## src/rtl/mem_burst_reader_if.sv

```systemverilog
// Bundle of the burst reader's command, memory-port and output-stream signals.
//   master : the burst reader itself (takes commands, drives the memory address,
//            produces the output stream)
//   slave  : the surrounding environment (command source, memory, consumer)
// Signals:
//   cmd_valid/cmd_ready/cmd_addr/cmd_len : burst command handshake
//   mem_addr/mem_data                    : one read port of the memory
//   out_valid/out_ready/out_data/out_last: output word stream
//   busy                                 : burst in progress
interface mem_burst_reader_if #(
  parameter int unsigned ADDR_W = 6,
  parameter int unsigned DATA_W = 14
);
  logic              cmd_valid;
  logic              cmd_ready;
  logic [ADDR_W-1:0] cmd_addr;
  logic [ADDR_W-1:0] cmd_len;
  logic [ADDR_W-1:0] mem_addr;
  logic [DATA_W-1:0] mem_data;
  logic              out_valid;
  logic              out_ready;
  logic [DATA_W-1:0] out_data;
  logic              out_last;
  logic              busy;

  modport master (
    input  cmd_valid, cmd_addr, cmd_len, mem_data, out_ready,
    output cmd_ready, mem_addr, out_valid, out_data, out_last, busy
  );

  modport slave (
    output cmd_valid, cmd_addr, cmd_len, mem_data, out_ready,
    input  cmd_ready, mem_addr, out_valid, out_data, out_last, busy
  );
endinterface

```

## src/rtl/mem_burst_reader.sv

```systemverilog
// Read-side burst front end for a memory port with one cycle of registered-address
// read latency. Accepts (addr, len) commands, walks the addresses with wrap-around,
// and delivers the returned words as a valid/ready stream with a last marker.
// Ports:
//   clk : clock, shared with the memory port
//   rst : synchronous active-high reset
//   bus : mem_burst_reader_if.master (command, memory port, output stream, busy)
module mem_burst_reader #(
  parameter int unsigned ADDR_W = 6,
  parameter int unsigned DATA_W = 14,
  parameter int unsigned DEPTH  = 4
) (
  input logic                clk,
  input logic                rst,
  mem_burst_reader_if.master bus
);

  localparam int unsigned PtrW = (DEPTH > 1) ? $clog2(DEPTH) : 1;
  localparam int unsigned CntW = $clog2(DEPTH + 1);
  localparam logic [CntW:0]     DepthLim = (CntW + 1)'(DEPTH);
  localparam logic [PtrW-1:0]   PtrLast  = PtrW'(DEPTH - 1);
  localparam logic [ADDR_W:0]   RemOne   = (ADDR_W + 1)'(1);

  typedef enum logic [1:0] {StIdle, StIssue, StDrain} state_e;

  state_e            state_q;
  logic [ADDR_W-1:0] addr_q;
  logic [ADDR_W:0]   remaining_q;
  logic              inflight_q;
  logic              inflight_last_q;
  logic              cmd_ready_q;
  logic              busy_q;

  logic [DATA_W-1:0] fifo_data_q [DEPTH];
  logic [DEPTH-1:0]  fifo_last_q;
  logic [PtrW-1:0]   wptr_q;
  logic [PtrW-1:0]   rptr_q;
  logic [CntW-1:0]   count_q;

  logic [CntW:0]     credit_used;
  logic              issue;
  logic              last_issue;
  logic              push;
  logic              pop;
  logic              head_last;

  // A read already in flight still needs a FIFO slot, so it counts against the credit.
  always_comb begin
    credit_used = {1'b0, count_q} + {{CntW{1'b0}}, inflight_q};
    issue       = (state_q == StIssue) && (credit_used < DepthLim);
    last_issue  = issue && (remaining_q == RemOne);
    push        = inflight_q;
    pop         = (count_q != '0) && bus.out_ready;
    head_last   = fifo_last_q[rptr_q];
  end

  always_ff @(posedge clk) begin
    if (rst) begin
      state_q         <= StIdle;
      addr_q          <= '0;
      remaining_q     <= '0;
      inflight_q      <= 1'b0;
      inflight_last_q <= 1'b0;
      cmd_ready_q     <= 1'b1;
      busy_q          <= 1'b0;
    end else begin
      inflight_q      <= issue;
      inflight_last_q <= last_issue;
      unique case (state_q)
        StIdle: begin
          if (bus.cmd_valid && cmd_ready_q) begin
            addr_q      <= bus.cmd_addr;
            // A zero length means the whole address space.
            remaining_q <= (bus.cmd_len == '0) ? {1'b1, {ADDR_W{1'b0}}}
                                               : {1'b0, bus.cmd_len};
            state_q     <= StIssue;
            cmd_ready_q <= 1'b0;
            busy_q      <= 1'b1;
          end
        end
        StIssue: begin
          if (issue) begin
            addr_q      <= addr_q + 1'b1;
            remaining_q <= remaining_q - 1'b1;
            if (remaining_q == RemOne) state_q <= StDrain;
          end
        end
        StDrain: begin
          if (pop && head_last) begin
            state_q     <= StIdle;
            cmd_ready_q <= 1'b1;
            busy_q      <= 1'b0;
          end
        end
        default: state_q <= StIdle;
      endcase
    end
  end

  always_ff @(posedge clk) begin
    if (rst) begin
      wptr_q      <= '0;
      rptr_q      <= '0;
      count_q     <= '0;
      fifo_last_q <= '0;
      for (int i = 0; i < int'(DEPTH); i++) fifo_data_q[i] <= '0;
    end else begin
      if (push) begin
        fifo_data_q[wptr_q] <= bus.mem_data;
        fifo_last_q[wptr_q] <= inflight_last_q;
        wptr_q              <= (wptr_q == PtrLast) ? '0 : wptr_q + 1'b1;
      end
      if (pop) begin
        rptr_q <= (rptr_q == PtrLast) ? '0 : rptr_q + 1'b1;
      end
      if (push && !pop) begin
        count_q <= count_q + 1'b1;
      end else if (pop && !push) begin
        count_q <= count_q - 1'b1;
      end
    end
  end

  assign bus.cmd_ready = cmd_ready_q;
  assign bus.busy      = busy_q;
  assign bus.mem_addr  = addr_q;
  assign bus.out_valid = (count_q != '0);
  assign bus.out_data  = fifo_data_q[rptr_q];
  assign bus.out_last  = head_last;

endmodule

```

## src/flat_wrapper.sv

```systemverilog
// flat-port wrapper written by rule: the top's interface ports become plain ports
module mem_burst_reader_flat 
#(
  parameter int unsigned ADDR_W = 6,
  parameter int unsigned DATA_W = 14,
  parameter int unsigned DEPTH  = 4
)
  (clk, rst, bus_cmd_valid, bus_cmd_addr, bus_cmd_len, bus_mem_data, bus_out_ready, bus_cmd_ready, bus_mem_addr, bus_out_valid, bus_out_data, bus_out_last, bus_busy);
  mem_burst_reader_if #(.ADDR_W(ADDR_W), .DATA_W(DATA_W)) bus_i ();
  input logic clk;
  input logic rst;
  input wire logic [$bits(bus_i.cmd_valid)-1:0] bus_cmd_valid;
  input wire logic [$bits(bus_i.cmd_addr)-1:0] bus_cmd_addr;
  input wire logic [$bits(bus_i.cmd_len)-1:0] bus_cmd_len;
  input wire logic [$bits(bus_i.mem_data)-1:0] bus_mem_data;
  input wire logic [$bits(bus_i.out_ready)-1:0] bus_out_ready;
  output wire logic [$bits(bus_i.cmd_ready)-1:0] bus_cmd_ready;
  output wire logic [$bits(bus_i.mem_addr)-1:0] bus_mem_addr;
  output wire logic [$bits(bus_i.out_valid)-1:0] bus_out_valid;
  output wire logic [$bits(bus_i.out_data)-1:0] bus_out_data;
  output wire logic [$bits(bus_i.out_last)-1:0] bus_out_last;
  output wire logic [$bits(bus_i.busy)-1:0] bus_busy;
  assign bus_i.cmd_valid = bus_cmd_valid;
  assign bus_i.cmd_addr = bus_cmd_addr;
  assign bus_i.cmd_len = bus_cmd_len;
  assign bus_i.mem_data = bus_mem_data;
  assign bus_i.out_ready = bus_out_ready;
  assign bus_cmd_ready = bus_i.cmd_ready;
  assign bus_mem_addr = bus_i.mem_addr;
  assign bus_out_valid = bus_i.out_valid;
  assign bus_out_data = bus_i.out_data;
  assign bus_out_last = bus_i.out_last;
  assign bus_busy = bus_i.busy;
  mem_burst_reader #(.ADDR_W(ADDR_W), .DATA_W(DATA_W), .DEPTH(DEPTH)) u_core (.clk(clk), .rst(rst), .bus(bus_i));
endmodule
```

## config.mk

```make
export PLATFORM = ihp-sg13g2
export DESIGN_NAME = mem_burst_reader_flat
export DESIGN_NICKNAME = d
export VERILOG_FILES = /design/src/rtl/mem_burst_reader_if.sv /design/src/rtl/mem_burst_reader.sv /design/src/flat_wrapper.sv
export SDC_FILE = /design/constraint.sdc
export NUM_CORES = 1
export LEC_CHECK = 0
export BUFFER_PORTS_ARGS = -buffer_cell sg13g2_buf_2
export CAP_MARGIN = 30
export CORE_MARGIN = 20
export CORE_UTILIZATION = 55
export CTS_CLUSTER_DIAMETER = 80
export CTS_CLUSTER_SIZE = 8
export DETAILED_ROUTE_END_ITERATION = 10
export PLACE_DENSITY = 0.74
export SLEW_MARGIN = 20
export SYNTH_ARGS = -nofsm -noshare
export SYNTH_HDL_FRONTEND = slang
export SYNTH_SLANG_ARGS = --single-unit
```

## constraint.sdc

```tcl
create_clock -name clk -period 1.2 [get_ports clk]
set_input_delay 0.24 -clock clk [delete_from_list [all_inputs] [get_ports clk]]
set_output_delay 0.24 -clock clk [all_outputs]
set_load 0.05 [all_outputs]
```

==> results.toml, run 1 <==
[status]
status = "finished with violations"
failed_checks = "fanout limit, setup timing"

[global_routing]
grt_first_pass_wirelength_um = 26900
globalRoute.busiestLayer = "Metal2"
grt_overflow = 0
routing_usage_on_metal4_pct = 0
first_global_vias = 4208
grt.total_usage_pct = 8.54
number_of_antenna_violations_at_the_first_check_in_global_routing = 0
grt.metal2_usage_pct = 22.4
grt_start_max_net_pins = 17
use_metal3_pct = 12.9

[final_layout]
mostFrequentLayoutCell = "sg13g2_nand2_1"
syn2layout_area_growth_pct = 19.8
utilization_after_layout_pct = 68.6
instances_no_fill = 686
fraction_of_final_layout_cells_with_drive_strength_greater_than_1_pct = 14.7
fin_nets = 710
final_cell_mix = "sg13g2_nand2_1 (101), sg13g2_tiehi (88), sg13g2_dfrbpq_1 (85)"
insertedDiodeCount = 0
fin_area_um2 = 10400

[sta]
rsz0062_at_grt = "yes"
timing.max_slew.rel_slack_pct = 90.9
layout_min_cycle_time_ns = 1.28
setup_total_negative_slack_ns = -0.766
tightestPinTransition_ns = 0.228
finalHoldViolations = 0
timing.hold.ws_ns = 0.103
fin_worst_skew_ns = 0.00466
max_freq_ghz = 0.780
worst_slack_ns = -0.0813
timing.final.max_slew_violations = 0
final.period_utilization_pct = 107
final-setup-viol-count = 14
number_of_max_fanout_violations_in_the_final_report = 1

[synthesis]
synth_area_leaders = "sg13g2_dfrbpq_1 (50%), sg13g2_nand2_1 (8.5%), sg13g2_a21oi_1 (7.0%)"
ys_dominant_reg_cell = "sg13g2_dfrbpq_1"
seq_area_frac_synth_pct = 49.9
netlist.top_cell.by_area = "sg13g2_dfrbpq_1"
synth.cell_area_um2 = 8640
synth-warning-count = 1
synth_cells = 498
syn-mean-instance-area_um2 = 17.4
synthDominantCellAreaShare_pct = 49.9
yosysUniqueCellTypes = 38
postSynthRegisterBits = 88

[cts]
cts.path.max_buffers = 2
clock_latency_ns = 0.33
cts-root-buf = "sg13g2_buf_4"
count_of_h_tree_levels_built_during_cts = 4
cts_tree = "built"
clkSlewWorstSetupHoldPaths_ns = 0.03
cts_made_buffers = 17
cts.sink_count = 88

[floorplan]
width_of_the_chip_um = 165
die_outline_area_um2 = 27300
fp-row-count = 32
core_um2 = 15100
initial_cell_density_of_the_core_pct = 57.2
die_h_um = 165
io_pins = 54
well_tap_count = 0

[placement]
io_buffers = 53
placed_cells_incl_taps = 657
preCtsSetupSlack_ns = 0.0753
hpwlAfterDp_um = 12400
postPlaceCellArea_um2 = 9750
gpl.final_weighted_congestion = 0.509

[critical_path]
timing.critical_path.required_ns = 0.96
critPathMaxFanout = 8
timing.setup.critical_path_class = "register to output port"
cp-end-kind = "output port"
cp-start-kind = "register"
critical-path-slowest-cell = "sg13g2_mux4_1"
critical_path_buf_inv_count = 2
timing.critical_path.max_delay_family = "multiplexers"
list_of_cells_traversed_by_the_critical_path = "buf_16 > mux4_1 > buf_4"
crit_arrival_ns = 1.04
delay_of_the_slowest_cell_on_the_worst_path_ns = 0.24

[detailed_routing]
wire_length_per_cell_um = 23.9
routed_via_density = 5.87
route.layer.metal2.wl_um = 9090
routed-wl-metal4_um = 441
total_wire_length_after_detailed_routing_um = 16400
first_drt_iteration_drcs = 206
first_pass_iters = 4
detail_route.drc_violations = 0
ant_nets = 0
metal3WireLength_um = 6850
dr_total_vias = 4028

[power_and_ir_drop]
ir_worst_vdd_v = 0.0177
p_leak_nw = 347
p_per_area_nw_per_um2 = 725
total_power_mw = 7.51

[min_path]
holdCritPathClass = "primary input to register"

[flow_run]
maximum_capacitance_violations = 0
-- Yosys cell counts, types with 2 or more instances --
library cell and number:
sg13g2_nor2_1 12, sg13g2_a221oi_1 14, sg13g2_nor2_2 3, sg13g2_o21ai_1 17, sg13g2_xnor2_1 3, sg13g2_nand3_1 47, sg13g2_buf_4 6, sg13g2_inv_1 7
sg13g2_nand3b_1 4, sg13g2_nand2_1 101, sg13g2_nor4_2 2, sg13g2_a21oi_1 67, sg13g2_and2_1 3, sg13g2_buf_1 17, sg13g2_nor4_1 3, sg13g2_nand2_2 3
sg13g2_nor2b_1 14, sg13g2_dfrbpq_1 88, sg13g2_a21o_1 13, sg13g2_or3_1 4, sg13g2_and3_1 2, sg13g2_nand4_1 4, sg13g2_nand2b_1 7, sg13g2_mux4_1 15
sg13g2_buf_2 21, sg13g2_or2_1 2, sg13g2_buf_8 6, sg13g2_or4_1 3
-- sequential cells by signal (all words and copies together), names as in the netlist, named ones only --
name	count
u_core.rptr_q	2
u_core.bus.mem_addr	6
u_core.remaining_q	7
u_core.inflight_q	1
u_core.fifo_data_q	56
u_core.state_q	2
u_core.fifo_last_q	4
u_core.wptr_q	2
u_core.count_q	3
u_core.bus.cmd_ready	1
u_core.inflight_last_q	1
u_core.bus.busy	1
-- power breakdown --
group          switching, mW  internal [mW]
registers              0.122           4.17
clock network          0.763           1.02
logic                  0.635          0.789
-- layout make-up --
type	count	area (µm²)
multi-input combinational	351	3700
fill	717	4740
sequential	88	4320
timing repair buffer	127	1230
clock inverter	8	43.5
clock buffer	17	392
tie	88	639
inverter	7	38.1
-- logic make-up after synthesis --
kind of cell    count (synthesis)  synth area share, %
simple gates                  219                 22.1
compound gates                112                 13.2
flops                          88                 49.9
buf+inv                        58                 7.24
mux                            16                 6.82
xor+xnor                        4                0.672
other cells                     1               0.0840
-- worst register-to-register path, stage delays in order (launching register included) --
cell	delay, ns
sg13g2_dfrbpq_1	0.20
sg13g2_nand2b_2	0.11
sg13g2_buf_1	0.16
sg13g2_buf_2	0.17
sg13g2_nand2_1	0.08
sg13g2_a221oi_1	0.15
sg13g2_a21o_1	0.10
-- per-layer routing --
metal   part of all wire [%]  vias to the layer above
Metal1                     -                     2115
Metal2                    55                     1809
Metal3                    42                      102
Metal4                   2.7                        2
Metal5                 0.037                        -
-- path summary, 6_finish.rpt --
| check | slack (ns) | depth (start not counted) | end | from |
|---|---|---|---|---|
| setup reg to reg | 0.11 | 6 | u_core.remaining_q[5]$_SDFFE_PP0P_ | u_core.state_q[1]$_SDFFE_PP0P_ |
| hold / removal | 0.10 | 3 | u_core.fifo_data_q[2][5]$_SDFFCE_PN0P_ | bus_mem_data[5] |
| hold reg to reg | 0.29 | 2 | u_core.bus.busy$_SDFFE_PP0P_ | u_core.bus.busy$_SDFFE_PP0P_ |
| setup / recovery | -0.08 | 3 | bus_out_data[5] | register |
-- what timing repair did --
action | in CTS | in global routing
pin swaps | 0 | 1
setup endpoints to repair | 16 | 25
hold buffers | 0 | 0
setup buffers | 3 | 1
gates resized for setup | 22 | 5
endpoints found under the hold margin | 0 | 0
Note: power is estimated with default switching activity, not from simulation.
==> run 2, diff against run 1 <==
==> constraint.sdc (replaced) <==
create_clock -name clk -period 1.6 [get_ports clk]
set_input_delay 0.24 -clock clk [delete_from_list [all_inputs] [get_ports clk]]
set_output_delay 0.24 -clock clk [all_outputs]
set_load 0.05 [all_outputs]
==> results.toml, run 2 (same netlist as run 1, synthesis figures left out) <==
[status]
status = "finished with violations"
failed_checks = "fanout limit"

[global_routing]
grt.total_usage_pct = 7.93
first_global_vias = 3972
grt_overflow = 0
grt_first_pass_wirelength_um = 24900
number_of_antenna_violations_at_the_first_check_in_global_routing = 0
grt_start_max_net_pins = 17

[detailed_routing]
wire_length_per_cell_um = 23.2
detail_route.drc_violations = 0
routed_via_density = 5.82
ant_nets = 0
first_pass_iters = 4
total_wire_length_after_detailed_routing_um = 15400
dr_total_vias = 3858
first_drt_iteration_drcs = 203

[sta]
setup_total_negative_slack_ns = 0
final.period_utilization_pct = 91.7
finalHoldViolations = 0
worst_slack_ns = 0.134
timing.final.max_slew_violations = 0
tightestPinTransition_ns = 0.370
number_of_max_fanout_violations_in_the_final_report = 1
fin_worst_skew_ns = 0.00419
max_freq_ghz = 0.682
layout_min_cycle_time_ns = 1.47
timing.max_slew.rel_slack_pct = 85.3
final-setup-viol-count = 0
rsz0062_at_grt = "no"

[cts]
clock_latency_ns = 0.34
post_cts_setup_repair_bufs = 0
clkSlewWorstSetupHoldPaths_ns = 0.04
hold_buffers = 0
total_of_cells_resized_after_clock_tree_synthesis = 0
cts.path.max_buffers = 2
cts-root-buf = "sg13g2_buf_4"
cts.sink_count = 88
cts_made_buffers = 17
count_of_h_tree_levels_built_during_cts = 4
cts_tree = "built"

[final_layout]
largest_register_ffs = 56
area_of_the_multi_input_gates_um2 = 3700
insertedDiodeCount = 0
final_cell_mix = "sg13g2_nand2_1 (101), sg13g2_dfrbpq_1 (88), sg13g2_tiehi (88)"
fin_nets = 687
mostFrequentLayoutCell = "sg13g2_nand2_1"
fill_cells = 760
registers.top_by_ff_count = "u_core.fifo_data_q"
syn2layout_area_growth_pct = 15.7
seq_area_um2 = 4310
fraction_of_final_layout_cells_with_drive_strength_greater_than_1_pct = 13.3

[floorplan]
fp-row-count = 32
core_um2 = 15100
io_pins = 54
die_h_um = 165
width_of_the_chip_um = 165
die_outline_area_um2 = 27300
initial_cell_density_of_the_core_pct = 57.2
well_tap_count = 0

[power_and_ir_drop]
p_per_area_nw_per_um2 = 553
total_power_mw = 5.53
p_leak_nw = 361
ir_worst_vdd_v = 0.00653

[critical_path]
cp-end-kind = "output port"
critPathMaxFanout = 6
timing.setup.critical_path_class = "register to output port"
critical_path.reg2reg.endpoint = "u_core.fifo_data_q[2][10]$_SDFFCE_PN0P_"
rr_startpoint = "u_core.inflight_q$_SDFF_PP0_"
list_of_cells_traversed_by_the_critical_path = "buf_1 > mux4_1 > buf_2"
crit_arrival_ns = 1.23
delay_of_the_slowest_cell_on_the_worst_path_ns = 0.30
critical-path-slowest-cell = "sg13g2_mux4_1"
r2r.worst_path.cells = 6
timing.critical_path.required_ns = 1.36
worst_setup_endpoint = "bus_out_data[4]"
cp-start-kind = "register"
ff2ff_setup_slack_ns = 0.27

[min_path]
holdCritPathClass = "primary input to register"
hold_depth = 3

[flow_run]
maximum_capacitance_violations = 0

[placement]
gpl.final_weighted_congestion = 0.510
preCtsSetupSlack_ns = 0.300
io_buffers = 53
hpwlAfterDp_um = 11800
[run 2: critical path, delay by kind of cell (launching register included)]
family / cells / cell delay [ns]
buf+inv: 2 / 0.41
flops: 1 / 0.18
mux: 1 / 0.30
[run 2: area by class of cell]
cell class | instances | area share, %
inverters | 7 | 0.381
clock buffers | 17 | 3.92
tie cells | 88 | 6.39
flip-flops and latches | 88 | 43.1
repair buffers | 104 | 8.77
clock inverters | 8 | 0.436
multi-input cells | 351 | 37.0
[run 2: worst min path at each step]
| stage | startpoint | endpoint |
|---|---|---|
| 2_1_floorplan | u_core.fifo_data_q[2][0]$_SDFFCE_PN0P_ | u_core.fifo_data_q[2][0]$_SDFFCE_PN0P_ |
| 3_3_place_gp | u_core.bus.busy$_SDFFE_PP0P_ | u_core.bus.busy$_SDFFE_PP0P_ |
| 3_5_place_dp | u_core.bus.busy$_SDFFE_PP0P_ | u_core.bus.busy$_SDFFE_PP0P_ |
| 4_1_cts | bus_mem_data[11] | u_core.fifo_data_q[2][11]$_SDFFCE_PN0P_ |
| 5_1_grt | bus_mem_data[13] | u_core.fifo_data_q[2][13]$_SDFFCE_PN0P_ |
| 6_report | bus_mem_data[11] | u_core.fifo_data_q[2][11]$_SDFFCE_PN0P_ |
[run 2: stage by stage]
step / hold slack [ns] / cell area [µm²] / util, % / cells
3_5_place_dp: 0.284 / 9560 / 63.3 / 638
3_3_place_gp: 0.281 / 9560 / 63.3 / 638
6_report: 0.0980 / 10000 / 66.2 / 663
5_1_grt: 0.0900 / 10000 / 66.2 / 663
2_1_floorplan: 0.277 / 9270 / - / 585
4_1_cts: 0.0825 / 10000 / 66.2 / 663
[run 2: power breakdown]
group / switching, mW / internal (mW) / total [mW]
Combinational: 0.465 / 0.523 / 0.988
Sequential: 0.0826 / 3.12 / 3.21
Clock: 0.563 / 0.769 / 1.33
[run 2: per-layer routing]
layer	vias up	wire, µm	GRT usage [%]
Metal3	66	6610	12.4
Metal5	-	0	0
Metal1	2054	-	-
Metal2	1738	8560	20.2
Metal4	0	230	0
==> run 3, diff against run 2 <==
--- a/config.mk
+++ b/config.mk
@@ -8,11 +8,12 @@
 export BUFFER_PORTS_ARGS = -buffer_cell sg13g2_buf_2
 export CAP_MARGIN = 30
 export CORE_MARGIN = 20
-export CORE_UTILIZATION = 55
+export CORE_UTILIZATION = 40
 export CTS_CLUSTER_DIAMETER = 80
 export CTS_CLUSTER_SIZE = 8
 export DETAILED_ROUTE_END_ITERATION = 10
-export PLACE_DENSITY = 0.74
+export HOLD_SLACK_MARGIN = 0.05
+export PLACE_DENSITY = 0.56
 export SLEW_MARGIN = 20
 export SYNTH_ARGS = -nofsm -noshare
 export SYNTH_HDL_FRONTEND = slang
==> constraint.sdc (replaced) <==
create_clock -name clk -period 1.63 [get_ports clk]
set_input_delay 0.2445 -clock clk [delete_from_list [all_inputs] [get_ports clk]]
set_output_delay 0.2445 -clock clk [all_outputs]
set_load 0.05 [all_outputs]
==> results.toml, run 3 (same netlist as run 1, synthesis figures left out) <==
[sta]
final.period_utilization_pct = 88.9
setup_total_negative_slack_ns = 0
final-setup-viol-count = 0
max_freq_ghz = 0.690
timing.final.max_slew_violations = 0
rsz0062_at_grt = "no"
number_of_max_fanout_violations_in_the_final_report = 1
timing.max_slew.rel_slack_pct = 87.7
finalHoldViolations = 0
timing.hold.ws_ns = 0.143
tightestPinTransition_ns = 0.308
fin_worst_skew_ns = 0.00354
layout_min_cycle_time_ns = 1.45

[power_and_ir_drop]
p_leak_nw = 710
p_per_area_nw_per_um2 = 605
ir_worst_vdd_v = 0.00477

[detailed_routing]
routed-wl-metal4_um = 513
total_wire_length_after_detailed_routing_um = 16400
detail_route.drc_violations = 0
first_pass_iters = 4
dr_total_vias = 3890
routed_via_density = 5.81
route.layer.metal2.wl_um = 8430
first_drt_iteration_drcs = 204
wire_length_per_cell_um = 24.4
ant_nets = 0
metal3WireLength_um = 7440

[final_layout]
fraction_of_final_layout_cells_with_drive_strength_greater_than_1_pct = 13.1
registers.top_by_ff_count = "u_core.fifo_data_q"
final_cell_mix = "sg13g2_nand2_1 (101), sg13g2_tiehi (88), sg13g2_dfrbpq_1 (87)"
fin_nets = 694
insertedDiodeCount = 0
mostFrequentLayoutCell = "sg13g2_nand2_1"
area_of_the_multi_input_gates_um2 = 3700
largest_register_ffs = 56
seq_area_um2 = 4310
fill_cells = 1227
fin_area_um2 = 10400
syn2layout_area_growth_pct = 20.4

[cts]
post_cts_setup_repair_bufs = 0
count_of_h_tree_levels_built_during_cts = 4
cts.sink_count = 88
cts_made_buffers = 17
cts-root-buf = "sg13g2_buf_8"
clkSlewWorstSetupHoldPaths_ns = 0.03
cts.path.max_buffers = 2
clock_latency_ns = 0.30
cts_tree = "built"

[global_routing]
grt_overflow = 0
routing_usage_on_metal4_pct = 0.0130
use_metal3_pct = 11.0
globalRoute.busiestLayer = "Metal2"
grt_start_max_net_pins = 17
grt.total_usage_pct = 6.67
grt_first_pass_wirelength_um = 25900
grt.metal2_usage_pct = 16.2
number_of_antenna_violations_at_the_first_check_in_global_routing = 0
first_global_vias = 4048

[critical_path]
critical_path.reg2reg.endpoint = "u_core.fifo_data_q[1][1]$_SDFFCE_PN0P_"
cp-start-kind = "register"
timing.critical_path.required_ns = 1.39
ff2ff_setup_slack_ns = 0.36
crit_arrival_ns = 1.20
rr_startpoint = "u_core.inflight_q$_SDFF_PP0_"
r2r.worst_path.cells = 6
cp-end-kind = "output port"
critPathMaxFanout = 8
timing.setup.critical_path_class = "register to output port"

[status]
failed_checks = "fanout limit"
status = "finished with violations"

[floorplan]
core_um2 = 21000
die_outline_area_um2 = 35000
well_tap_count = 0
die_h_um = 187
width_of_the_chip_um = 187
initial_cell_density_of_the_core_pct = 41.1
io_pins = 54
fp-row-count = 38

[placement]
hpwlAfterDp_um = 12600
postPlaceCellArea_um2 = 9610
gpl.final_weighted_congestion = 0.520
io_buffers = 53

[min_path]
worstHoldStart = "bus_mem_data[10]"
holdPathEnd = "u_core.fifo_data_q[2][10]$_SDFFCE_PN0P_"
holdCritPathClass = "primary input to register"
hold_depth = 3

[flow_run]
maximum_capacitance_violations = 0
[run 3: layout make-up]
class / count / share of cell area, %
sequential: 88 / 41.4
multi-input combinational: 351 / 35.5
timing repair buffer: 111 / 8.89
clock buffer: 17 / 7.20
tie: 88 / 6.14
clock inverter: 8 / 0.418
inverter: 7 / 0.366
[run 3: how the worst max path moves through the flow]
stage	from	end	cells past startpoint
CTS	register	bus_out_data[2]	3
detailed placement	register	bus_out_data[2]	3
global placement	register	bus_out_data[11]	3
finish	register	bus_out_data[2]	3
global route	register	bus_out_data[9]	3
floorplan	register	bus_out_data[10]	3
[run 3: per-stage QoR]
stage                     util (%)  total power, mW  instances  setup WS, ns
after floorplan                  -             4.04        585         0.462
after global placement        45.7             4.15        645         0.362
after detailed placement      45.7             4.16        645         0.342
after CTS                     49.5             6.35        670        0.0157
after global routing          49.5             6.52        670        0.0709
final                         49.5             6.30        670         0.181
[run 3: repair_timing]
action / CTS / global route
hold buffers: 0 / 0
setup endpoints to repair: 0 / 7
gates resized for setup: 0 / 1
[run 3: critical path, stage by stage (launching register included)]
cell and delay [ns]:
sg13g2_dfrbpq_1 0.37, sg13g2_buf_2 0.23, sg13g2_mux4_1 0.16, sg13g2_buf_2 0.14
[run 3: power by group]
part           switching [mW]  internal, mW  total (mW)
logic                   0.422         0.516       0.939
clock network           0.682          1.48        2.16
registers               0.119          3.07        3.19
total                    1.22          5.07        6.30
[run 3: metal layers]
metal,up-vias,part of all wire [%]
Metal1,2080,-
Metal2,1746,51
Metal3,64,45
Metal4,0,3.1
Metal5,-,0
